The PDK used here is IHP SG13G2 with a modified .lib file: the timing, capacitance and power values were changed, while the .lef, .gds and wire RC files are unchanged. All results below are for the modified .lib, and differ from what the original PDK gives.

==> config.mk <==
export PLATFORM = ihp-sg13g2
export DESIGN_NAME = pc_sequencer_flat
export DESIGN_NICKNAME = d
export VERILOG_FILES = /design/src/rtl/pc_seq_if.sv /design/src/rtl/pc_sequencer.sv /design/src/flat_wrapper.sv
export SDC_FILE = /design/constraint.sdc
export NUM_CORES = 1
export LEC_CHECK = 0
export BUFFER_PORTS_ARGS = -buffer_cell sg13g2_buf_2
export CORE_UTILIZATION = 25
export DETAILED_ROUTE_END_ITERATION = 8
export LIB_FILES = /design/modified/sg13g2_stdcell_typ_1p20V_25C.lib
export PLACE_DENSITY = 0.4
export REMOVE_ABC_BUFFERS = 1
export SYNTH_ARGS = -nofsm -noshare
export SYNTH_HDL_FRONTEND = slang
export SYNTH_SLANG_ARGS = --single-unit
==> constraint.sdc <==
create_clock -name clk -period 2.06 [get_ports clk]
set_clock_uncertainty 0.15 [all_clocks]
set_input_delay 0.206 -clock clk [delete_from_list [all_inputs] [get_ports clk]]
set_output_delay 0.206 -clock clk [all_outputs]
set_load 0.1 [all_outputs]
==> src/rtl/pc_seq_if.sv <==
// pc_seq_if: control inputs and PC/RAS status outputs of the PC sequencer
interface pc_seq_if #(parameter int ADDR_W = 32);
    logic              stall;
    logic              redirect_en;
    logic [ADDR_W-1:0] redirect_pc;
    logic              jump_en;
    logic [ADDR_W-1:0] jump_target;
    logic              branch_en;
    logic [ADDR_W-1:0] branch_offset;
    logic              call_en;
    logic              ret_en;
    logic [ADDR_W-1:0] pc_curr;
    logic [ADDR_W-1:0] pc_prev;
    logic              pc_valid;
    logic              ras_empty;
    logic              ras_full;
    logic              ras_ovf;
    logic              ras_unf;
    modport master (
        output stall, redirect_en, redirect_pc, jump_en, jump_target,
               branch_en, branch_offset, call_en, ret_en,
        input  pc_curr, pc_prev, pc_valid, ras_empty, ras_full, ras_ovf, ras_unf
    );
    modport slave (
        input  stall, redirect_en, redirect_pc, jump_en, jump_target,
               branch_en, branch_offset, call_en, ret_en,
        output pc_curr, pc_prev, pc_valid, ras_empty, ras_full, ras_ovf, ras_unf
    );
endinterface

==> src/rtl/pc_sequencer.sv <==
// pc_sequencer: fetch PC generator with fixed-priority next-PC select and circular return-address stack
module pc_sequencer #(
    parameter int                ADDR_W    = 32,
    parameter logic [ADDR_W-1:0] RESET_PC  = '0,
    parameter int                PC_INC    = 4,
    parameter int                RAS_DEPTH = 4
) (
    input logic   clk,
    input logic   rst,
    pc_seq_if.slave bus
);
    localparam int PW = $clog2(RAS_DEPTH);
    localparam int CW = PW + 1;

    logic [ADDR_W-1:0] ras [RAS_DEPTH];
    logic [PW-1:0]     top, top_next;
    logic [CW-1:0]     cnt, cnt_next;
    logic [ADDR_W-1:0] pc_inc, pc_next;
    logic              empty, full, live, do_ret, do_call, do_pop;

    // next-PC selection and stack bookkeeping; live means the update is not held by stall
    always_comb begin
        pc_inc   = bus.pc_curr + ADDR_W'(PC_INC);
        empty    = cnt == '0;
        full     = cnt == CW'(RAS_DEPTH);
        live     = !bus.redirect_en && !bus.stall;
        do_ret   = live && bus.ret_en;
        do_call  = live && !bus.ret_en && bus.call_en;
        do_pop   = do_ret && !empty;
        pc_next  = bus.redirect_en ? bus.redirect_pc :
                   bus.stall ? bus.pc_curr :
                   bus.ret_en ? (empty ? pc_inc : ras[top]) :
                   (bus.call_en || bus.jump_en) ? bus.jump_target :
                   bus.branch_en ? bus.pc_curr + bus.branch_offset : pc_inc;
        cnt_next = bus.redirect_en ? '0 :
                   do_pop ? cnt - 1'b1 :
                   (do_call && !full) ? cnt + 1'b1 : cnt;
        top_next = do_pop ? top - 1'b1 : do_call ? top + 1'b1 : top;
    end

    // registered PC, stack pointer/count, status flags and one-cycle pulses
    always_ff @(posedge clk or posedge rst) begin
        if (rst) begin
            bus.pc_curr   <= RESET_PC;
            bus.pc_prev   <= RESET_PC;
            bus.pc_valid  <= 1'b0;
            bus.ras_empty <= 1'b1;
            bus.ras_full  <= 1'b0;
            bus.ras_ovf   <= 1'b0;
            bus.ras_unf   <= 1'b0;
            cnt           <= '0;
            top           <= '0;
        end else begin
            bus.pc_valid  <= 1'b1;
            bus.pc_curr   <= pc_next;
            if (bus.redirect_en || !bus.stall)
                bus.pc_prev <= bus.pc_curr;
            bus.ras_empty <= cnt_next == '0;
            bus.ras_full  <= cnt_next == CW'(RAS_DEPTH);
            bus.ras_ovf   <= do_call && full;
            bus.ras_unf   <= do_ret && empty;
            cnt           <= cnt_next;
            top           <= top_next;
        end
    end

    // stack storage; a push when full lands on the oldest slot, overwriting it
    always_ff @(posedge clk) begin
        if (do_call)
            ras[top_next] <= pc_inc;
    end
endmodule

==> src/flat_wrapper.sv <==
// flat-port wrapper written by rule: the top's interface ports become plain ports
module pc_sequencer_flat 
#(
    parameter int                ADDR_W    = 32,
    parameter logic [ADDR_W-1:0] RESET_PC  = '0,
    parameter int                PC_INC    = 4,
    parameter int                RAS_DEPTH = 4
)
  (clk, rst, bus_stall, bus_redirect_en, bus_redirect_pc, bus_jump_en, bus_jump_target, bus_branch_en, bus_branch_offset, bus_call_en, bus_ret_en, bus_pc_curr, bus_pc_prev, bus_pc_valid, bus_ras_empty, bus_ras_full, bus_ras_ovf, bus_ras_unf);
  pc_seq_if #(.ADDR_W(ADDR_W)) bus_i ();
  input logic clk;
  input logic rst;
  input wire logic [$bits(bus_i.stall)-1:0] bus_stall;
  input wire logic [$bits(bus_i.redirect_en)-1:0] bus_redirect_en;
  input wire logic [$bits(bus_i.redirect_pc)-1:0] bus_redirect_pc;
  input wire logic [$bits(bus_i.jump_en)-1:0] bus_jump_en;
  input wire logic [$bits(bus_i.jump_target)-1:0] bus_jump_target;
  input wire logic [$bits(bus_i.branch_en)-1:0] bus_branch_en;
  input wire logic [$bits(bus_i.branch_offset)-1:0] bus_branch_offset;
  input wire logic [$bits(bus_i.call_en)-1:0] bus_call_en;
  input wire logic [$bits(bus_i.ret_en)-1:0] bus_ret_en;
  output wire logic [$bits(bus_i.pc_curr)-1:0] bus_pc_curr;
  output wire logic [$bits(bus_i.pc_prev)-1:0] bus_pc_prev;
  output wire logic [$bits(bus_i.pc_valid)-1:0] bus_pc_valid;
  output wire logic [$bits(bus_i.ras_empty)-1:0] bus_ras_empty;
  output wire logic [$bits(bus_i.ras_full)-1:0] bus_ras_full;
  output wire logic [$bits(bus_i.ras_ovf)-1:0] bus_ras_ovf;
  output wire logic [$bits(bus_i.ras_unf)-1:0] bus_ras_unf;
  assign bus_i.stall = bus_stall;
  assign bus_i.redirect_en = bus_redirect_en;
  assign bus_i.redirect_pc = bus_redirect_pc;
  assign bus_i.jump_en = bus_jump_en;
  assign bus_i.jump_target = bus_jump_target;
  assign bus_i.branch_en = bus_branch_en;
  assign bus_i.branch_offset = bus_branch_offset;
  assign bus_i.call_en = bus_call_en;
  assign bus_i.ret_en = bus_ret_en;
  assign bus_pc_curr = bus_i.pc_curr;
  assign bus_pc_prev = bus_i.pc_prev;
  assign bus_pc_valid = bus_i.pc_valid;
  assign bus_ras_empty = bus_i.ras_empty;
  assign bus_ras_full = bus_i.ras_full;
  assign bus_ras_ovf = bus_i.ras_ovf;
  assign bus_ras_unf = bus_i.ras_unf;
  pc_sequencer #(.ADDR_W(ADDR_W), .RESET_PC(RESET_PC), .PC_INC(PC_INC), .RAS_DEPTH(RAS_DEPTH)) u_core (.clk(clk), .rst(rst), .bus(bus_i));
endmodule
==> ihp-sg13g2_excerpts/config.mk <==
# Excerpt of ihp-sg13g2/config.mk
# A value set with ?= is a default, which the design's own settings replace.
export DONT_USE_CELLS += \
sg13g2_lgcp_1 \
sg13g2_sighold \
sg13g2_slgcp_1 \
sg13g2_dfrbp_2
export MIN_ROUTING_LAYER    ?= Metal2
export MAX_ROUTING_LAYER    ?= Metal5
==> ihp-sg13g2_excerpts/tech.lef <==
# Excerpt of ihp-sg13g2/lef/sg13g2_tech.lef
LAYER Metal2
  TYPE ROUTING ;
  DIRECTION VERTICAL ;
  PITCH 0.48 ;
  WIDTH 0.20 ;
END Metal2
LAYER Metal3
  TYPE ROUTING ;
  DIRECTION HORIZONTAL ;
  PITCH 0.42 ;
  WIDTH 0.20 ;
END Metal3
LAYER Metal4
  TYPE ROUTING ;
  DIRECTION VERTICAL ;
  PITCH 0.48 ;
  WIDTH 0.20 ;
END Metal4
LAYER Metal5
  TYPE ROUTING ;
  DIRECTION HORIZONTAL ;
  PITCH 0.42 ;
  WIDTH 0.20 ;
END Metal5
# Excerpt of ihp-sg13g2/lef/sg13g2_stdcell.lef
SITE CoreSite
  CLASS CORE ;
  SIZE 0.48 BY 3.78 ;
END CoreSite
==> ihp-sg13g2_excerpts/setRC.tcl <==
# Excerpt of ihp-sg13g2/setRC.tcl
# kohm/um and pF/um, for estimates until the routed wires are extracted.
set_layer_rc -layer Metal2 -resistance 2.53519E-03 -capacitance 1.69121E-04
set_layer_rc -layer Metal3 -resistance 1.54329E-03 -capacitance 1.82832E-04
set_layer_rc -layer Metal4 -resistance 6.31424E-04 -capacitance 1.66454E-04
set_layer_rc -layer Metal5 -resistance 6.84051E-04 -capacitance 8.57431E-05
set_wire_rc -signal -resistance 2.07259E-03 -capacitance 1.73072E-04
set_wire_rc -clock -resistance 2.48603E-03 -capacitance 1.44812E-04
==> ihp-sg13g2_excerpts/modified/cells.lib <==
/* modified .lib (not the original values) */
/* An excerpt, not the whole library; the values are the modified ones that the flow read. It holds,
   for a selection of cell families, the type with the most instances after synthesis of run 1. Some
   cells of the worst setup path after layout of run 1 are included. Some of that path's arcs have
   their delay table, with only the index points near the path's slews and loads. Where several
   tables fit an arc's edges, the slowest sets its delay; tables that set no delay on this path are
   left out. Further tables are examples, with their first few index points only. Other cells,
   attributes and tables are omitted. */
/* /design/modified/sg13g2_stdcell_typ_1p20V_25C.lib (modified) */
library (sg13g2_stdcell_typ_1p20V_25C) {
  delay_model : table_lookup;
  capacitive_load_unit (1,pf);
  leakage_power_unit : "1pW";
  time_unit : "1ns";
  voltage_unit : "1V";
  nom_voltage : 1.2;
  power_lut_template (POWER_7x7ds1) {
    variable_1 : input_transition_time;
    variable_2 : total_output_net_capacitance;
  }
  lu_table_template (TIMING_DELAY_7x7ds1) {
    variable_1 : input_net_transition;
    variable_2 : total_output_net_capacitance;
  }
  power_lut_template (passive_POWER_7x1ds1) {
    variable_1 : input_transition_time;
  }
  cell (sg13g2_a21oi_1) {
    area : 9.072;
    cell_leakage_power : 62.9624;
    pin (Y) {
      direction : "output";
      function : "!((A1*A2)+B1)";
      internal_power () {
        related_pin : "B1";
        rise_power (POWER_7x7ds1) {
          index_1 ("0.0186, 0.0966, 0.174");
          index_2 ("0.001, 0.0234");
          values ( \
            "0.00218273, 0.00261823", \
            "0.00212488, 0.00237601", \
            "0.00227476, 0.0023015" \
          );
        }
      }
    }
    pin (A1) {
      direction : "input";
      capacitance : 0.00346601;
      rise_capacitance : 0.00343381;
      fall_capacitance : 0.00349821;
    }
    pin (A2) {
      direction : "input";
      capacitance : 0.00350691;
      rise_capacitance : 0.00356019;
      fall_capacitance : 0.00345363;
    }
    pin (B1) {
      direction : "input";
      capacitance : 0.00331003;
      rise_capacitance : 0.00339112;
      fall_capacitance : 0.00322896;
    }
  }
  cell (sg13g2_a221oi_1) {
    area : 14.5152;
    pin (Y) {
      direction : "output";
      function : "!((A1*A2)+(B1*B2)+C1)";
      timing () {
        related_pin : "B2";
        timing_sense : negative_unate;
        timing_type : combinational;
        when : "(A1 * !A2 * B1 * !C1)";
        cell_rise (TIMING_DELAY_7x7ds1) {
          index_1 ("0.0186, 0.0966, 0.174");
          index_2 ("0.001, 0.0234");
          values ( \
            "0.0976758, 0.279279", \
            "0.124003, 0.307207", \
            "0.143315, 0.33155" \
          );
        }
      }
    }
    pin (A1) {
      direction : "input";
      capacitance : 0.00341153;
      rise_capacitance : 0.00338244;
      fall_capacitance : 0.00344063;
    }
    pin (A2) {
      direction : "input";
      capacitance : 0.00345284;
      rise_capacitance : 0.00350837;
      fall_capacitance : 0.00339732;
    }
    pin (B1) {
      direction : "input";
      capacitance : 0.00336321;
      rise_capacitance : 0.00335364;
      fall_capacitance : 0.00337278;
    }
    pin (B2) {
      direction : "input";
      capacitance : 0.00347368;
      rise_capacitance : 0.00354804;
      fall_capacitance : 0.00339933;
    }
    pin (C1) {
      direction : "input";
      capacitance : 0.00328429;
      rise_capacitance : 0.00337338;
      fall_capacitance : 0.00319519;
    }
  }
  cell (sg13g2_and2_1) {
    area : 9.072;
    cell_leakage_power : 99.0792;
    pin (X) {
      direction : "output";
      function : "(A*B)";
    }
    pin (A) {
      direction : "input";
      capacitance : 0.00322905;
      rise_capacitance : 0.00323135;
      fall_capacitance : 0.00322674;
    }
    pin (B) {
      direction : "input";
      capacitance : 0.00322087;
      rise_capacitance : 0.00328866;
      fall_capacitance : 0.00315308;
    }
  }
  cell (sg13g2_and3_1) {
    area : 12.7008;
    pin (X) {
      direction : "output";
      function : "(A*B*C)";
      timing () {
        related_pin : "C";
        timing_sense : positive_unate;
        timing_type : combinational;
        cell_fall (TIMING_DELAY_7x7ds1) {
          index_1 ("0.0186, 0.0966, 0.174, 0.3294");
          index_2 ("0.001, 0.0234");
          values ( \
            "0.069816, 0.129086", \
            "0.108674, 0.16867", \
            "0.135009, 0.196392", \
            "0.173675, 0.238369" \
          );
        }
      }
    }
    pin (A) {
      direction : "input";
      capacitance : 0.00322036;
      rise_capacitance : 0.00321132;
      fall_capacitance : 0.00322939;
    }
    pin (B) {
      direction : "input";
      capacitance : 0.0031933;
      rise_capacitance : 0.00324679;
      fall_capacitance : 0.00313981;
    }
    pin (C) {
      direction : "input";
      capacitance : 0.00320355;
      rise_capacitance : 0.00327229;
      fall_capacitance : 0.0031348;
    }
  }
  cell (sg13g2_buf_1) {
    area : 7.2576;
    cell_leakage_power : 72.8092;
    pin (X) {
      direction : "output";
      function : "A";
      timing () {
        related_pin : "A";
        timing_sense : positive_unate;
        timing_type : combinational;
        cell_fall (TIMING_DELAY_7x7ds1) {
          index_1 ("0.0186, 0.0966, 0.174");
          index_2 ("0.039, 0.0648, 0.108");
          values ( \
            "0.0913754, 0.128108, 0.189533", \
            "0.113334, 0.150096, 0.21153", \
            "0.127054, 0.163914, 0.225322" \
          );
        }
      }
    }
    pin (A) {
      direction : "input";
      capacitance : 0.00226339;
      rise_capacitance : 0.00229273;
      fall_capacitance : 0.00223405;
    }
  }
  cell (sg13g2_dfrbpq_1) {
    area : 48.9888;
    cell_leakage_power : 178.681;
    pin (Q) {
      direction : "output";
      function : "IQ";
      timing () {
        related_pin : "CLK";
        timing_sense : non_unate;
        timing_type : rising_edge;
        cell_fall (TIMING_DELAY_7x7ds1) {
          index_1 ("0.0186, 0.0966");
          index_2 ("0.001, 0.0234");
          values ( \
            "0.155828, 0.211209", \
            "0.193813, 0.249322" \
          );
        }
      }
    }
    pin (CLK) {
      direction : "input";
      capacitance : 0.00293586;
      rise_capacitance : 0.00314751;
      fall_capacitance : 0.00268893;
      internal_power () {
        rise_power (passive_POWER_7x1ds1) {
          index_1 ("0.0186, 0.0966");
          values ( \
            "0.00950025, 0.00916803" \
          );
        }
      }
    }
    pin (D) {
      direction : "input";
      capacitance : 0.0015048;
      rise_capacitance : 0.0014941;
      fall_capacitance : 0.0015155;
    }
    pin (RESET_B) {
      direction : "input";
      capacitance : 0.00539186;
      rise_capacitance : 0.00540239;
      fall_capacitance : 0.00538308;
    }
    ff (IQ,IQN) {
      clear : "RESET_B'";
      clocked_on : "CLK";
      next_state : "D";
    }
  }
  cell (sg13g2_inv_1) {
    area : 5.4432;
    cell_leakage_power : 22.6812;
    pin (Y) {
      direction : "output";
      function : "!(A)";
      timing () {
        related_pin : "A";
        timing_sense : negative_unate;
        timing_type : combinational;
        cell_rise (TIMING_DELAY_7x7ds1) {
          index_1 ("0.0186, 0.0966, 0.174");
          index_2 ("0.001, 0.0234");
          values ( \
            "0.0160405, 0.0662196", \
            "0.0310701, 0.0993556", \
            "0.0385783, 0.125603" \
          );
        }
      }
    }
    pin (A) {
      direction : "input";
      capacitance : 0.00309685;
      rise_capacitance : 0.00315274;
      fall_capacitance : 0.00304097;
    }
  }
  cell (sg13g2_mux2_1) {
    area : 18.144;
    cell_leakage_power : 137.95;
    pin (X) {
      direction : "output";
      function : "(!S*A0)+(S*A1)";
      timing () {
        related_pin : "A0";
        timing_sense : positive_unate;
        timing_type : combinational;
        cell_rise (TIMING_DELAY_7x7ds1) {
          index_1 ("0.0186, 0.0966, 0.174");
          index_2 ("0.001, 0.0234, 0.039");
          values ( \
            "0.0606548, 0.114873, 0.148953", \
            "0.08792, 0.142394, 0.176548", \
            "0.106474, 0.161633, 0.195897" \
          );
        }
      }
    }
    pin (A0) {
      direction : "input";
      capacitance : 0.00283616;
      rise_capacitance : 0.00287947;
      fall_capacitance : 0.00279284;
    }
    pin (A1) {
      direction : "input";
      capacitance : 0.0029423;
      rise_capacitance : 0.00298544;
      fall_capacitance : 0.00289917;
    }
    pin (S) {
      direction : "input";
      capacitance : 0.00515132;
      rise_capacitance : 0.00519852;
      fall_capacitance : 0.00510411;
    }
  }
  cell (sg13g2_nand2_1) {
    area : 7.2576;
    cell_leakage_power : 33.3107;
    pin (Y) {
      direction : "output";
      function : "!(A*B)";
    }
    pin (A) {
      direction : "input";
      capacitance : 0.00363627;
      rise_capacitance : 0.00368883;
      fall_capacitance : 0.00358372;
    }
    pin (B) {
      direction : "input";
      capacitance : 0.00375243;
      rise_capacitance : 0.003901;
      fall_capacitance : 0.00360385;
    }
  }
  cell (sg13g2_nand2b_1) {
    area : 9.072;
    pin (Y) {
      direction : "output";
      function : "!(!A_N*B)";
      timing () {
        related_pin : "A_N";
        timing_sense : positive_unate;
        timing_type : combinational;
        cell_fall (TIMING_DELAY_7x7ds1) {
          index_1 ("0.0966, 0.174, 0.3294");
          index_2 ("0.001, 0.0234");
          values ( \
            "0.0711436, 0.143615", \
            "0.08613, 0.158825", \
            "0.106988, 0.180503" \
          );
        }
      }
    }
    pin (A_N) {
      direction : "input";
      capacitance : 0.00282515;
      rise_capacitance : 0.00286285;
      fall_capacitance : 0.00278745;
    }
    pin (B) {
      direction : "input";
      capacitance : 0.00381197;
      rise_capacitance : 0.00396107;
      fall_capacitance : 0.00366287;
    }
  }
  cell (sg13g2_nor2_1) {
    area : 7.2576;
    cell_leakage_power : 35.6571;
    pin (Y) {
      direction : "output";
      function : "!(A+B)";
      timing () {
        related_pin : "A";
        timing_sense : negative_unate;
        timing_type : combinational;
        cell_rise (TIMING_DELAY_7x7ds1) {
          index_1 ("0.0186, 0.0966, 0.174");
          index_2 ("0.001, 0.0234, 0.039");
          values ( \
            "0.0264272, 0.108938, 0.165498", \
            "0.0413347, 0.128545, 0.185296", \
            "0.0494348, 0.145653, 0.203128" \
          );
        }
      }
    }
    pin (A) {
      direction : "input";
      capacitance : 0.00386166;
      rise_capacitance : 0.00382547;
      fall_capacitance : 0.00389786;
    }
    pin (B) {
      direction : "input";
      capacitance : 0.00370721;
      rise_capacitance : 0.00380082;
      fall_capacitance : 0.00361358;
    }
  }
  cell (sg13g2_o21ai_1) {
    area : 9.072;
    cell_leakage_power : 69.652;
    pin (Y) {
      direction : "output";
      function : "!((A1+A2)*B1)";
      timing () {
        related_pin : "A1";
        timing_sense : negative_unate;
        timing_type : combinational;
        cell_fall (TIMING_DELAY_7x7ds1) {
          index_1 ("0.0186, 0.0966, 0.174");
          index_2 ("0.001, 0.0234, 0.039");
          values ( \
            "0.0393913, 0.120176, 0.175182", \
            "0.0622304, 0.150072, 0.205475", \
            "0.0764031, 0.175353, 0.232945" \
          );
        }
      }
      internal_power () {
        related_pin : "B1";
        rise_power (POWER_7x7ds1) {
          index_1 ("0.0186, 0.0966, 0.174");
          index_2 ("0.001, 0.0234");
          values ( \
            "0.00165709, 0.00215961", \
            "0.00150703, 0.00192866", \
            "0.00165211, 0.00178712" \
          );
        }
      }
    }
    pin (A1) {
      direction : "input";
      capacitance : 0.00350641;
      rise_capacitance : 0.00360275;
      fall_capacitance : 0.00341008;
    }
    pin (A2) {
      direction : "input";
      capacitance : 0.00347422;
      rise_capacitance : 0.00366864;
      fall_capacitance : 0.00327981;
    }
    pin (B1) {
      direction : "input";
      capacitance : 0.00333802;
      rise_capacitance : 0.0034316;
      fall_capacitance : 0.00324443;
    }
  }
  cell (sg13g2_or2_1) {
    area : 9.072;
    cell_leakage_power : 73.5328;
    pin (X) {
      direction : "output";
      function : "(A+B)";
    }
    pin (A) {
      direction : "input";
      capacitance : 0.0029625;
      rise_capacitance : 0.00295116;
      fall_capacitance : 0.00297383;
    }
    pin (B) {
      direction : "input";
      capacitance : 0.00275654;
      rise_capacitance : 0.00281875;
      fall_capacitance : 0.00269432;
    }
  }
  cell (sg13g2_or4_1) {
    area : 14.5152;
    pin (X) {
      direction : "output";
      function : "(A+B+C+D)";
      timing () {
        related_pin : "A";
        timing_sense : positive_unate;
        timing_type : combinational;
        cell_fall (TIMING_DELAY_7x7ds1) {
          index_1 ("0.0186, 0.0966, 0.174");
          index_2 ("0.001, 0.0234");
          values ( \
            "0.186325, 0.273292", \
            "0.21251, 0.299456", \
            "0.231399, 0.318971" \
          );
        }
      }
    }
    pin (A) {
      direction : "input";
      capacitance : 0.00310542;
      rise_capacitance : 0.00312122;
      fall_capacitance : 0.00308962;
    }
    pin (B) {
      direction : "input";
      capacitance : 0.00299658;
      rise_capacitance : 0.0030387;
      fall_capacitance : 0.00295447;
    }
    pin (C) {
      direction : "input";
      capacitance : 0.00295727;
      rise_capacitance : 0.00301844;
      fall_capacitance : 0.0028961;
    }
    pin (D) {
      direction : "input";
      capacitance : 0.00285875;
      rise_capacitance : 0.00298388;
      fall_capacitance : 0.00273361;
    }
  }
  cell (sg13g2_tiehi) {
    area : 7.2576;
    cell_leakage_power : 26.1297;
    pin (L_HI) {
      direction : "output";
      function : "1";
    }
  }
  cell (sg13g2_xnor2_1) {
    area : 14.5152;
    cell_leakage_power : 109.07;
    pin (Y) {
      direction : "output";
      function : "!(A^B)";
      timing () {
        related_pin : "A";
        timing_sense : non_unate;
        timing_type : combinational;
        cell_rise (TIMING_DELAY_7x7ds1) {
          index_1 ("0.0186, 0.0966, 0.174");
          index_2 ("0.001, 0.0234, 0.039");
          values ( \
            "0.0402531, 0.137947, 0.204497", \
            "0.060634, 0.161751, 0.22857", \
            "0.0732949, 0.182312, 0.249708" \
          );
        }
      }
    }
    pin (A) {
      direction : "input";
      capacitance : 0.00573423;
      rise_capacitance : 0.00576808;
      fall_capacitance : 0.00570037;
    }
    pin (B) {
      direction : "input";
      capacitance : 0.00519008;
      rise_capacitance : 0.0052118;
      fall_capacitance : 0.00516835;
    }
  }
}
The following results are with the modified .lib, not the original.
== Use of the excerpt's cells after synthesis of run 1 ==
{| class="wikitable"
|+ Instances and area
! library cell !! count !! total area (um^2)
|-
| dfrbpq_1 || 202 || 9,895.7
|-
| o21ai_1 || 184 || 1,669.2
|-
| nand2_1 || 157 || 1,139.4
|-
| nor2_1 || 146 || 1,059.6
|-
| a21oi_1 || 127 || 1,152.1
|-
| buf_1 || 109 || 791.1
|-
| xnor2_1 || 59 || 856.4
|-
| inv_1 || 44 || 239.5
|-
| a221oi_1 || 35 || 508.0
|-
| mux2_1 || 34 || 616.9
|-
| and2_1 || 23 || 208.7
|-
| nand2b_1 || 21 || 190.5
|-
| or2_1 || 11 || 99.8
|-
| and3_1 || 8 || 101.6
|-
| or4_1 || 1 || 14.5
|-
| tiehi || 1 || 7.3
|-
| types not in the excerpt (18) || 213 || 3,333.5
|-
| total || 1,375 || 21,883.9
|}

== Slew, load and delay along the final worst setup path of run 1 ==
Loads are pin plus wire capacitance. Wire resistance can move a delay away from a plain table lookup.

* Kind: reg2reg
* Launch clock arrival: 0.1580 ns

{| class="wikitable"
|+ Arcs
! library cell !! timing arc !! edge in and out !! input wire delay (ns) !! slew at the input (ns) !! fanout !! output load (pF) !! arc delay (ns)
|-
| dfrbpq_1 || CLK -> Q || rise -> fall || 0.0000 || 0.0155 || 2 || 0.0062 || 0.1671
|-
| buf_1 || A -> X || fall -> fall || 0.0000 || 0.0286 || 8 || 0.0544 || 0.1152
|-
| nor2_1 || A -> Y || fall -> rise || 0.0010 || 0.1105 || 2 || 0.0094 || 0.0760
|-
| nor2_1 || A -> Y || rise -> fall || 0.0000 || 0.0625 || 1 || 0.0057 || 0.0335
|-
| a221oi_1 || B2 -> Y || fall -> rise || 0.0000 || 0.0250 || 1 || 0.0048 || 0.1304
|-
| buf_2 || A -> X || rise -> rise || 0.0000 || 0.1153 || 8 || 0.0451 || 0.1071
|-
| o21ai_1 || A1 -> Y || rise -> fall || 0.0011 || 0.0650 || 4 || 0.0239 || 0.1393
|-
| nand2b_1 || A_N -> Y || fall -> fall || 0.0006 || 0.1364 || 1 || 0.0174 || 0.1318
|-
| a221oi_1 || A1 -> Y || fall -> rise || 0.0005 || 0.0893 || 1 || 0.0044 || 0.1488
|-
| buf_1 || A -> X || rise -> rise || 0.0000 || 0.1125 || 3 || 0.0196 || 0.0909
|-
| o21ai_1 || A1 -> Y || rise -> fall || 0.0005 || 0.0566 || 3 || 0.0164 || 0.1083
|-
| and3_1 || C -> X || fall -> fall || 0.0003 || 0.1003 || 1 || 0.0040 || 0.1180
|-
| or4_1 || A -> X || fall -> fall || 0.0000 || 0.0281 || 1 || 0.0041 || 0.2015
|-
| a21oi_1 || A1 -> Y || fall -> rise || 0.0000 || 0.0446 || 1 || 0.0024 || 0.0582
|}

* Arrival time: 1.7884 ns
* Required time: 1.9449 ns
* Slack: 0.1565 ns

The following results are with the modified .lib, not the original.
==> out/metrics.cfg, run 1 <==
[die]
tap_cells = 0
coreArea_mm2 = 0.08592
num_rows = 77
fp.dieH_um = 330.9
start_util_pct = 25.47
io_pins = 173
fp.dieW_um = 330.9
dieArea_mm2 = 0.1095

[synth]
yosys_warnings = 1
syn-cell-area_mm2 = 0.02189
synth_cells = 1375
synth_area_leaders = dfrbpq_1, o21ai_1, mux4_1
synthFlopType = dfrbpq_1
synth-seq-cells = 202
ys_seq_area_share_pct = 45.22
yosys.area.top_type = dfrbpq_1
synth_cell_type_count = 34
postSynthAreaPerCell_um2 = 15.92
synth_top_area_share_pct = 45.22

[clock_network]
path_clk_slew_ns = 0.02
cts.sinks = 202
tritoncts.num_buffers = 31
max-clock-path-buffers = 3
worstSkewPairLatency_ns = 0.16
ctsHoldBuffers = 0
cts_max_level = 2
cts_tree = done
root_buffer = buf_16

[routing]
routed_via_density = 6.269
wirelength_um = 66190
drtIter0Drc = 564
wl_per_cell_um = 37.21
first_pass_iters = 5
drc = 0
ant_nets = 0
dr_total_vias = 11153

[worst_hold_path]
worstHoldPathCells = 3
min_path_type = in2reg

[global_routing]
grt_usage_pct = 7.832
grt_max_degree = 9
grt_pass1_vias = 11875
grt-ovfl-total = 0
grt_first_pass_wirelength_um = 94960
antenna_found_initial = 0

[finish]
final_cell_mix = dfrbpq_1, buf_2, o21ai_1
syn_to_final_growth_pct = 20.44
nets = 1882
final_common_cell = dfrbpq_1
design_area_mm2 = 0.02636
drive_gt1_share_pct = 12.98
antennaDiodeCount = 0
fillCellCount = 5816

[place]
io_buffers = 172
dp_slack_ns = 0.1022
gp_congestion = 0.4825
place_hpwl_um = 54940
place_area_mm2 = 0.02474

[sta]
grt_setup_unrepaired = yes
drv_fanout = 0
slew_headroom_pct = 84.07
min_period_over_period_pct = 92.40
worstMarginPinSlew_ns = 0.3993
setup_violations = 0
report.final.slew_viol_count = 0
finalWorstSetupSlack_ns = 0.1565
min_period_ns = 1.904
hold_violations = 0
max_freq_ghz = 0.5253

[critical_path]
crit_arrival_ns = 1.79
critPathRequiredTime_ns = 1.94
critPathLaunchType = register
cp-end-kind = register
worst-setup-path-type = reg2reg
critPathMaxFanout = 8
ff2ff_setup_slack_ns = 0.16
reg2reg_depth = 13

[power_and_ir_drop]
powerDensity_mw_per_mm2 = 537.7
power.leakage_nw = 1747
ir_drop_mv = 6.664

[run_status]
status = complete, no violations

[flow_run]
maxCapViolCount = 0

-- metal layers --
metal,track usage (%),wire length (µm)
Metal2,17.45,31930
Metal3,14.10,32660
Metal4,0,1599
Metal5,0,0
-- cells in the mapped netlist (2+ instances only) --
| library cell | number |
|---|---|
| a221oi_1 | 35 |
| xor2_1 | 25 |
| nand3_1 | 23 |
| o21ai_1 | 184 |
| nor2b_1 | 9 |
| or3_1 | 5 |
| inv_1 | 44 |
| buf_1 | 109 |
| mux2_1 | 34 |
| dfrbpq_1 | 202 |
| buf_8 | 4 |
| nor4_1 | 7 |
| and3_1 | 8 |
| buf_2 | 12 |
| nand2_1 | 157 |
| a22oi_1 | 36 |
| and4_2 | 2 |
| xnor2_1 | 59 |
| nand4_1 | 9 |
| and4_1 | 5 |
| and2_1 | 23 |
| or2_1 | 11 |
| nor2_1 | 146 |
| a21o_1 | 12 |
| nand2b_1 | 21 |
| nand3b_1 | 7 |
| mux4_1 | 32 |
| nor3_1 | 22 |
| a21oi_1 | 127 |
-- kinds of logic (layout without fill, tap and decap cells) --
kind of cell | Yosys count | after routing | share of synthesized area (%)
flops | 202 | 202 | 45.22
compound gates | 394 | 394 | 17.70
xor+xnor | 84 | 84 | 5.572
buf+inv | 170 | 446 | 5.845
mux | 66 | 66 | 8.391
other cells | 1 | 129 | 0.03316
simple gates | 458 | 458 | 17.25
-- path summary, 6_finish.rpt --
path / end / from
worst max register to register: u_core.bus.pc_curr[31] / u_core.bus.pc_curr[4]
worst min-delay path: u_core.bus.pc_curr[5] / bus_redirect_pc[5]
max in group asynchronous: u_core.bus.pc_curr[25] / rst
min in group asynchronous: u_core.bus.pc_valid / rst
worst max-delay path: u_core.bus.pc_curr[31] / u_core.bus.pc_curr[4]
worst min register to register: u_core.bus.pc_prev[26] / u_core.bus.pc_prev[26]
-- flip-flops by register name (all words and copies together), names as in the netlist --
register and cells:
u_core.bus.ras_unf 1, u_core.bus.ras_full 1, u_core.top 2, u_core.bus.pc_valid 1, u_core.bus.ras_empty 1, u_core.ras 128, u_core.bus.ras_ovf 1, u_core.cnt 3
u_core.bus.pc_prev 32, u_core.bus.pc_curr 32
-- cell type report --
class / count / area [µm²] / share of cell area [%]
clock buffer: 34 / 1542 / 5.851
tie: 129 / 936.2 / 3.552
timing repair buffer: 368 / 3030 / 11.50
sequential: 202 / 9896 / 37.54
inverter: 44 / 239.5 / 0.9087
multi-input combinational: 1002 / 10710 / 40.65
-- stage by stage --
stage	util (%)	hold slack, ns	total power [mW]	setup TNS, ns	instances
6_report	30.68	0.04614	14.17	0	1779
3_3_place_gp	28.79	0.1095	10.85	0	1737
4_1_cts	30.59	0.002469	14.29	0	1771
3_5_place_dp	28.79	0.1136	10.87	0	1737
5_1_grt	30.68	0.01063	14.89	-0.005807	1779
2_1_floorplan	-	0.1017	9.706	-115.35	1377
-- worst max-delay path: stages (launching register included) --
cell	delay, ns
dfrbpq_1	0.17
buf_1	0.12
nor2_1	0.08
nor2_1	0.03
a221oi_1	0.13
buf_2	0.11
o21ai_1	0.14
nand2b_1	0.13
a221oi_1	0.15
buf_1	0.09
o21ai_1	0.11
and3_1	0.12
or4_1	0.20
a21oi_1	0.06
-- where the power goes --
group | total (mW) | internal, mW | switching [mW]
logic | 4.19 | 1.78 | 2.41
registers | 6.61 | 6.11 | 0.491
clock network | 3.38 | 2.07 | 1.30
-- timing repair --
action,CTS,global route
endpoints found under the setup margin,0,5
setup buffers,0,8
gates resized for setup,0,1
No activity file was read; power rests on OpenSTA's default activity.
==> run 2: changes to the inputs <==
--- a/config.mk
+++ b/config.mk
@@ -5,12 +5,14 @@
 export SDC_FILE = /design/constraint.sdc
 export NUM_CORES = 1
 export LEC_CHECK = 0
+export ABC_AREA = 1
 export BUFFER_PORTS_ARGS = -buffer_cell sg13g2_buf_2
 export CORE_UTILIZATION = 25
 export DETAILED_ROUTE_END_ITERATION = 8
 export LIB_FILES = /design/modified/sg13g2_stdcell_typ_1p20V_25C.lib
 export PLACE_DENSITY = 0.4
 export REMOVE_ABC_BUFFERS = 1
+export SLEW_MARGIN = 20
 export SYNTH_ARGS = -nofsm -noshare
 export SYNTH_HDL_FRONTEND = slang
 export SYNTH_SLANG_ARGS = --single-unit
The following results are with the modified .lib, not the original.
==> run 2 against run 1 <==
Effect of this change:
- the flow now finishes with violations (negative setup slack)
- wire length grew 5.6%
- clock power is essentially flat
- critical path depth grew 30
- worst setup slack lost 0.51 ns
- clock-buffer cell count is the same
- sequential share of layout area shrank 3.2 points
- via count grew 9.3%
- power grew 0.61%
- hold slack gained 0.017 ns
- final cell count grew 24%
==> out/metrics.cfg, run 2 <==
[run_status]
status = complete, but fails checks
violations = negative setup slack

[worst_hold_path]
worstHoldPathCells = 3
min_path_type = in2reg
hold_end = u_core.bus.pc_curr[17]
hp-start = bus_redirect_pc[17]

[finish]
drive_gt1_share_pct = 19.69
final_common_cell = buf_1
final_cell_mix = buf_1, buf_2, nor2_1
fin_cells = 2204
post-route-util_pct = 33.70
largestRegisters = u_core.ras (128), u_core.bus.pc_curr (32), u_core.bus.pc_prev (32)
regMostFlops = u_core.ras
nets = 2307
antennaDiodeCount = 0
largest_register_ffs = 128
syn_to_final_growth_pct = 33.14
fillCellCount = 5850

[critical_path]
cp-end-kind = register
critPathLaunchType = register
ff2ff_setup_slack_ns = -0.35
reg2reg_depth = 43
r2r-start = u_core.bus.pc_curr[2]
crit_arrival_ns = 2.31
r2r_end = u_core.bus.pc_curr[6]
cpPeakStageDelay_ns = 0.19
critPathMaxFanout = 3
critPathRequiredTime_ns = 1.95
cpMostUsedCell = buf_1
slowest_stage = dfrbpq_2
worst-setup-path-type = reg2reg

[place]
io_buffers = 172
dp_slack_ns = -0.4434
placed_cells = 2000
place_hpwl_um = 53950
gp_congestion = 0.5060

[synth]
synthTopCellsByCount = nor2_1, dfrbpq_1, inv_1, a21oi_1, nand2_1
yosys_warnings = 1
synth_most_common_cell = nor2_1
synth_area_leaders = dfrbpq_1, nor2_1, a21oi_1
ys_seq_area_share_pct = 45.72
synth_cells = 1512
synth_cell_type_count = 31
yosys.area.top_type = dfrbpq_1
synth-seq-cells = 202
synthFlopType = dfrbpq_1
postSynthAreaPerCell_um2 = 14.31
syn-cell-area_mm2 = 0.02164
synth_top_area_share_pct = 45.72

[power_and_ir_drop]
cell_internal_pwr_mw = 9.722
power.leakage_nw = 1667
ir_drop_mv = 11.59
power_frac_comb_pct = 30.2
finalPower_mw = 14.26
p_clk_share_pct = 23.9
p_sw_mw = 4.536
switching_share_pct = 31.81
pwr-share-seq_pct = 45.8
powerDensity_mw_per_mm2 = 494.8

[clock_network]
cts_max_level = 2
path_clk_slew_ns = 0.02
root_buffer = buf_16
max-clock-path-buffers = 3
cts_tree = done
ctsHoldBuffers = 0
cts.sinks = 202
tritoncts.num_buffers = 31
worstSkewPairLatency_ns = 0.16

[sta]
hold_violations = 0
tns_ns = -6.455
report.final.slew_viol_count = 0
grt_setup_unrepaired = yes
setup_violations = 38
finalWorstSetupSlack_ns = -0.3523
max_freq_ghz = 0.4145
worstMarginPinSlew_ns = 0.2669
slew_headroom_pct = 89.36
min_period_ns = 2.412
drv_fanout = 0
min_period_over_period_pct = 117.1

[die]
dieArea_mm2 = 0.1084
coreArea_mm2 = 0.08550
tap_cells = 0
fp.dieW_um = 329.2
io_pins = 173
start_util_pct = 25.31
fp.dieH_um = 329.2
num_rows = 77

[routing]
dr_total_vias = 12185
drtIter0Drc = 623
ant_nets = 0
wirelength_um = 69880
first_pass_iters = 5
wl_per_cell_um = 31.70
drc = 0
routed_via_density = 5.529

[global_routing]
antenna_found_initial = 0
grt_usage_pct = 8.346
grt_max_degree = 9
grt_first_pass_wirelength_um = 100000
grt-ovfl-total = 0
grt_pass1_vias = 12756

[flow_run]
maxCapViolCount = 0

==> run 2: cell types whose count changed in the layout (fill, tap and decap cells not counted), sizes merged, moves of 20 or more <==
cell / before / now
a21oi: 127 / 162
buf: 402 / 650
inv: 44 / 187
mux4: 32 / 0
nor2: 146 / 264
nor2b: 9 / 80
nor3: 23 / 72
o21ai: 184 / 122
xnor2: 59 / 22
xor2: 25 / 5
==> run 2: cells by family after synthesis <==
kind of cell	count (synthesis)	share of synthesized area (%)
XOR/XNOR	27	1.811
AO/OA/AOI/OAI	362	16.60
AND/OR/NAND/NOR	600	22.99
other	1	0.03353
multiplexers	47	3.940
flip-flops	202	45.72
buffers and inverters	273	8.903
==> run 2: layout make-up <==
cell class | instances | area [µm²] | area share (%)
clock buffers | 34 | 1542 | 5.352
inverters | 187 | 1052 | 3.652
multi-input cells | 1036 | 10250 | 35.59
flip-flops and latches | 202 | 9905 | 34.37
tie cells | 129 | 936.2 | 3.249
repair buffers | 616 | 5126 | 17.79
==> run 2: through the flow <==
| stage | area (µm²) | hold WS (ns) |
|---|---|---|
| 6_report | 28820 | 0.06315 |
| 5_1_grt | 28820 | 0.02627 |
| 4_1_cts | 28480 | 0.02708 |
| 3_5_place_dp | 25350 | 0.1189 |
| 3_3_place_gp | 25350 | 0.1177 |
| 2_1_floorplan | 21690 | 0.1061 |
==> run 2: worst max path at each step <==
stage	start	end	slack (ns)
final	u_core.bus.pc_curr[2]	u_core.bus.pc_curr[6]	-0.35
after detailed placement	bus_branch_offset[1]	u_core.bus.pc_curr[31]	-0.44
after global placement	bus_branch_offset[1]	u_core.bus.pc_curr[29]	-0.43
after CTS	u_core.bus.pc_curr[0]	u_core.bus.pc_curr[29]	-0.31
after floorplan	u_core.top[0]	u_core.ras[2][14]	-1.16
after global routing	u_core.bus.pc_curr[1]	u_core.bus.pc_curr[29]	-0.52
==> run 2: repair_timing <==
item,CTS,global route
pin swaps,21,54
endpoints found under the setup margin,39,66
resized for setup,67,103
setup buffers,178,82
==> run 2: power groups by stage <==
stage          Combinational [mW]  Clock, mW  Sequential, mW
2_1_floorplan                2.12          0            7.12
3_3_place_gp                 3.98          0            6.54
3_5_place_dp                 3.99          0            6.56
4_1_cts                      4.19       3.46            6.54
5_1_grt                      4.74       3.62            6.63
6_report                     4.31       3.41            6.54
==> run 2: metal layers <==
metal / global-route usage (%) / part of all wire (%) / wire [µm] / vias to the layer above
Metal3: 13.84 / 45 / 31530 / 224
Metal1: - / - / - / 6381
Metal5: 0 / 0.062 / 43 / -
Metal4: 0.4228 / 2.7 / 1909 / 4
Metal2: 19.65 / 52 / 36390 / 5576
==> run 2: worst max-delay path: cells and delay by family (launching register included) <==
kind | cells | cell delay, ns
buffers and inverters | 31 | 1.25
and+or+nand+nor | 9 | 0.48
AOI/OAI and AO/OA | 3 | 0.23
DFF | 1 | 0.19
==> run 3: changes to the inputs <==
--- a/config.mk
+++ b/config.mk
@@ -7,6 +7,8 @@
 export LEC_CHECK = 0
 export ABC_AREA = 1
 export BUFFER_PORTS_ARGS = -buffer_cell sg13g2_buf_2
+export CAP_MARGIN = 20
+export CORE_MARGIN = 20
 export CORE_UTILIZATION = 25
 export DETAILED_ROUTE_END_ITERATION = 8
 export LIB_FILES = /design/modified/sg13g2_stdcell_typ_1p20V_25C.lib
The following results are with the modified .lib, not the original.
==> run 3 against run 2 <==
Effect of this change:
- the flow still finishes with violations (negative setup slack)
- clock-buffer cell count did not move
- flip-flop and latch count did not move
- sequential share of layout area increased by 0.16 points
- combinational power is essentially flat
- die area is 3.1% higher
- clock power barely moved
- critical path type unchanged
- largest power group unchanged
- highest routed layer is now Metal4
==> out/metrics.cfg, run 3 (synthesis gave the netlist of run 2 again) <==
[sta]
min_period_over_period_pct = 118.4
worstMarginPinSlew_ns = 0.3015
drv_fanout = 0
setup_violations = 32
min_period_ns = 2.439
max_freq_ghz = 0.4100
slew_headroom_pct = 87.98
report.final.slew_viol_count = 0
fin_hold_ws_ns = 0.06887
grt_setup_unrepaired = yes
tns_ns = -5.268
hold_violations = 0
finalWorstSetupSlack_ns = -0.3788

[finish]
multiInputGateArea_mm2 = 0.01021
antennaDiodeCount = 0
final_cell_mix = buf_1, nor2_1, buf_2
largest_register_ffs = 128
final_common_cell = buf_1
seq_area_mm2 = 0.009899
post-route-util_pct = 33.53
drive_gt1_share_pct = 18.57
largestRegisters = u_core.ras (128), u_core.bus.pc_curr (32), u_core.bus.pc_prev (32)
syn_to_final_growth_pct = 32.47
fillCellCount = 5854
nets = 2300
fin_cells = 2197
regMostFlops = u_core.ras

[critical_path]
critPathRequiredTime_ns = 1.95
r2r-start = u_core.bus.pc_curr[1]
slowest_stage = dfrbpq_1
critPathMaxFanout = 4
worst-setup-path-type = reg2reg
cp_top_family = buffers and inverters
cpMostUsedCell = buf_1
critPathLaunchType = register
critPathLaunch = u_core.bus.pc_curr[1]
crit_arrival_ns = 2.33
cp-end-kind = register
cp.buffers_inverters = 37
cpPeakStageDelay_ns = 0.18

[global_routing]
grt_pass1_vias = 12775
grt-ovfl-total = 0
grt_first_pass_wirelength_um = 100700
grt_usage_pct = 8.094
grt_max_degree = 9
antenna_found_initial = 0

[die]
num_rows = 77
coreArea_mm2 = 0.08550
start_util_pct = 25.31
io_pins = 173
fp.dieH_um = 334.2
tap_cells = 0
fp.dieW_um = 334.2
dieArea_mm2 = 0.1117

[power_and_ir_drop]
power_frac_comb_pct = 30.2
p_sw_mw = 4.509
p_clk_share_pct = 23.9
ir_drop_mv = 8.870
pwr-share-seq_pct = 45.9
powerDensity_mw_per_mm2 = 495.8
finalPower_mw = 14.22
switching_share_pct = 31.72
power.leakage_nw = 1670
cell_internal_pwr_mw = 9.705

[clock_network]
cts_tree = done
cts.sinks = 202
worstSkewPairLatency_ns = 0.16
tritoncts.num_buffers = 31
root_buffer = buf_16
ctsHoldBuffers = 0
cts_max_level = 2
path_clk_slew_ns = 0.02
max-clock-path-buffers = 3

[place]
place_hpwl_um = 54480
io_buffers = 172
placed_cells = 1990
gp_congestion = 0.5165

[run_status]
status = complete, but fails checks
violations = negative setup slack

[flow_run]
maxCapViolCount = 0

[routing]
drc = 0
wl_per_cell_um = 32.02
first_pass_iters = 5
metal2_length_um = 37190
metal3_length_um = 31280
wirelength_um = 70350
ant_nets = 0
metal4WireLength_um = 1878
routed_via_density = 5.613
drtIter0Drc = 593
dr_total_vias = 12331

[worst_hold_path]
hp-start = bus_redirect_pc[17]
min_path_type = in2reg

run 3: what timing repair did:
action	CTS	global route
endpoints found under the setup margin	40	62
gates resized for setup	61	66
setup buffers	185	73
pin swaps	29	48
run 3: final cells by class:
cell class                      count  share of cell area [%]
Inverter                          187                   3.664
Timing Repair Buffer              609                   17.56
Multi-Input combinational cell   1036                   35.60
Clock buffer                       34                   5.379
Sequential cell                   202                   34.53
Tie cell                          129                   3.265
run 3: per-layer routing:
metal / vias up / global-route usage (%) / share of wire, %
Metal5: - / 0 / 0
Metal4: 0 / 0.2997 / 2.7
Metal3: 241 / 13.19 / 44
Metal2: 5713 / 19.53 / 53
Metal1: 6377 / - / -
run 3: through the flow:
stage | area (µm²) | setup WS [ns]
global route | 28670 | -0.5557
finish | 28670 | -0.3788
global placement | 25290 | -0.4342
floorplan | 21690 | -1.162
detailed placement | 25290 | -0.4527
CTS | 28420 | -0.3143
run 3: worst register-to-register path, delay by kind of cell (launching register included):
family / cells / stage delay [ns]
buffers and inverters: 37 / 1.49
AOI/OAI and AO/OA: 4 / 0.35
and+or+nand+nor: 5 / 0.20
DFF: 1 / 0.18
run 3: path summary, 6_finish.rpt:
path                                          endpoint  slack (ns)  cells after the start
worst max-delay path             u_core.bus.pc_curr[3]       -0.38                     46
worst min-delay path            u_core.bus.pc_curr[17]        0.07                      3
worst max register to register   u_core.bus.pc_curr[3]       -0.38                     46
worst min register to register   u_core.bus.pc_prev[9]        0.12                      2
max in group asynchronous           u_core.bus.ras_unf        1.11                      5
min in group asynchronous          u_core.bus.ras_full        0.15                      2
run 3: power by group through the flow:
stage	registers, mW	logic (mW)	clock network [mW]
after floorplan	7.12	2.12	0
after global placement	6.53	3.98	0
after detailed placement	6.55	3.99	0
after CTS	6.54	4.19	3.44
after global routing	6.62	4.73	3.60
final	6.53	4.29	3.39
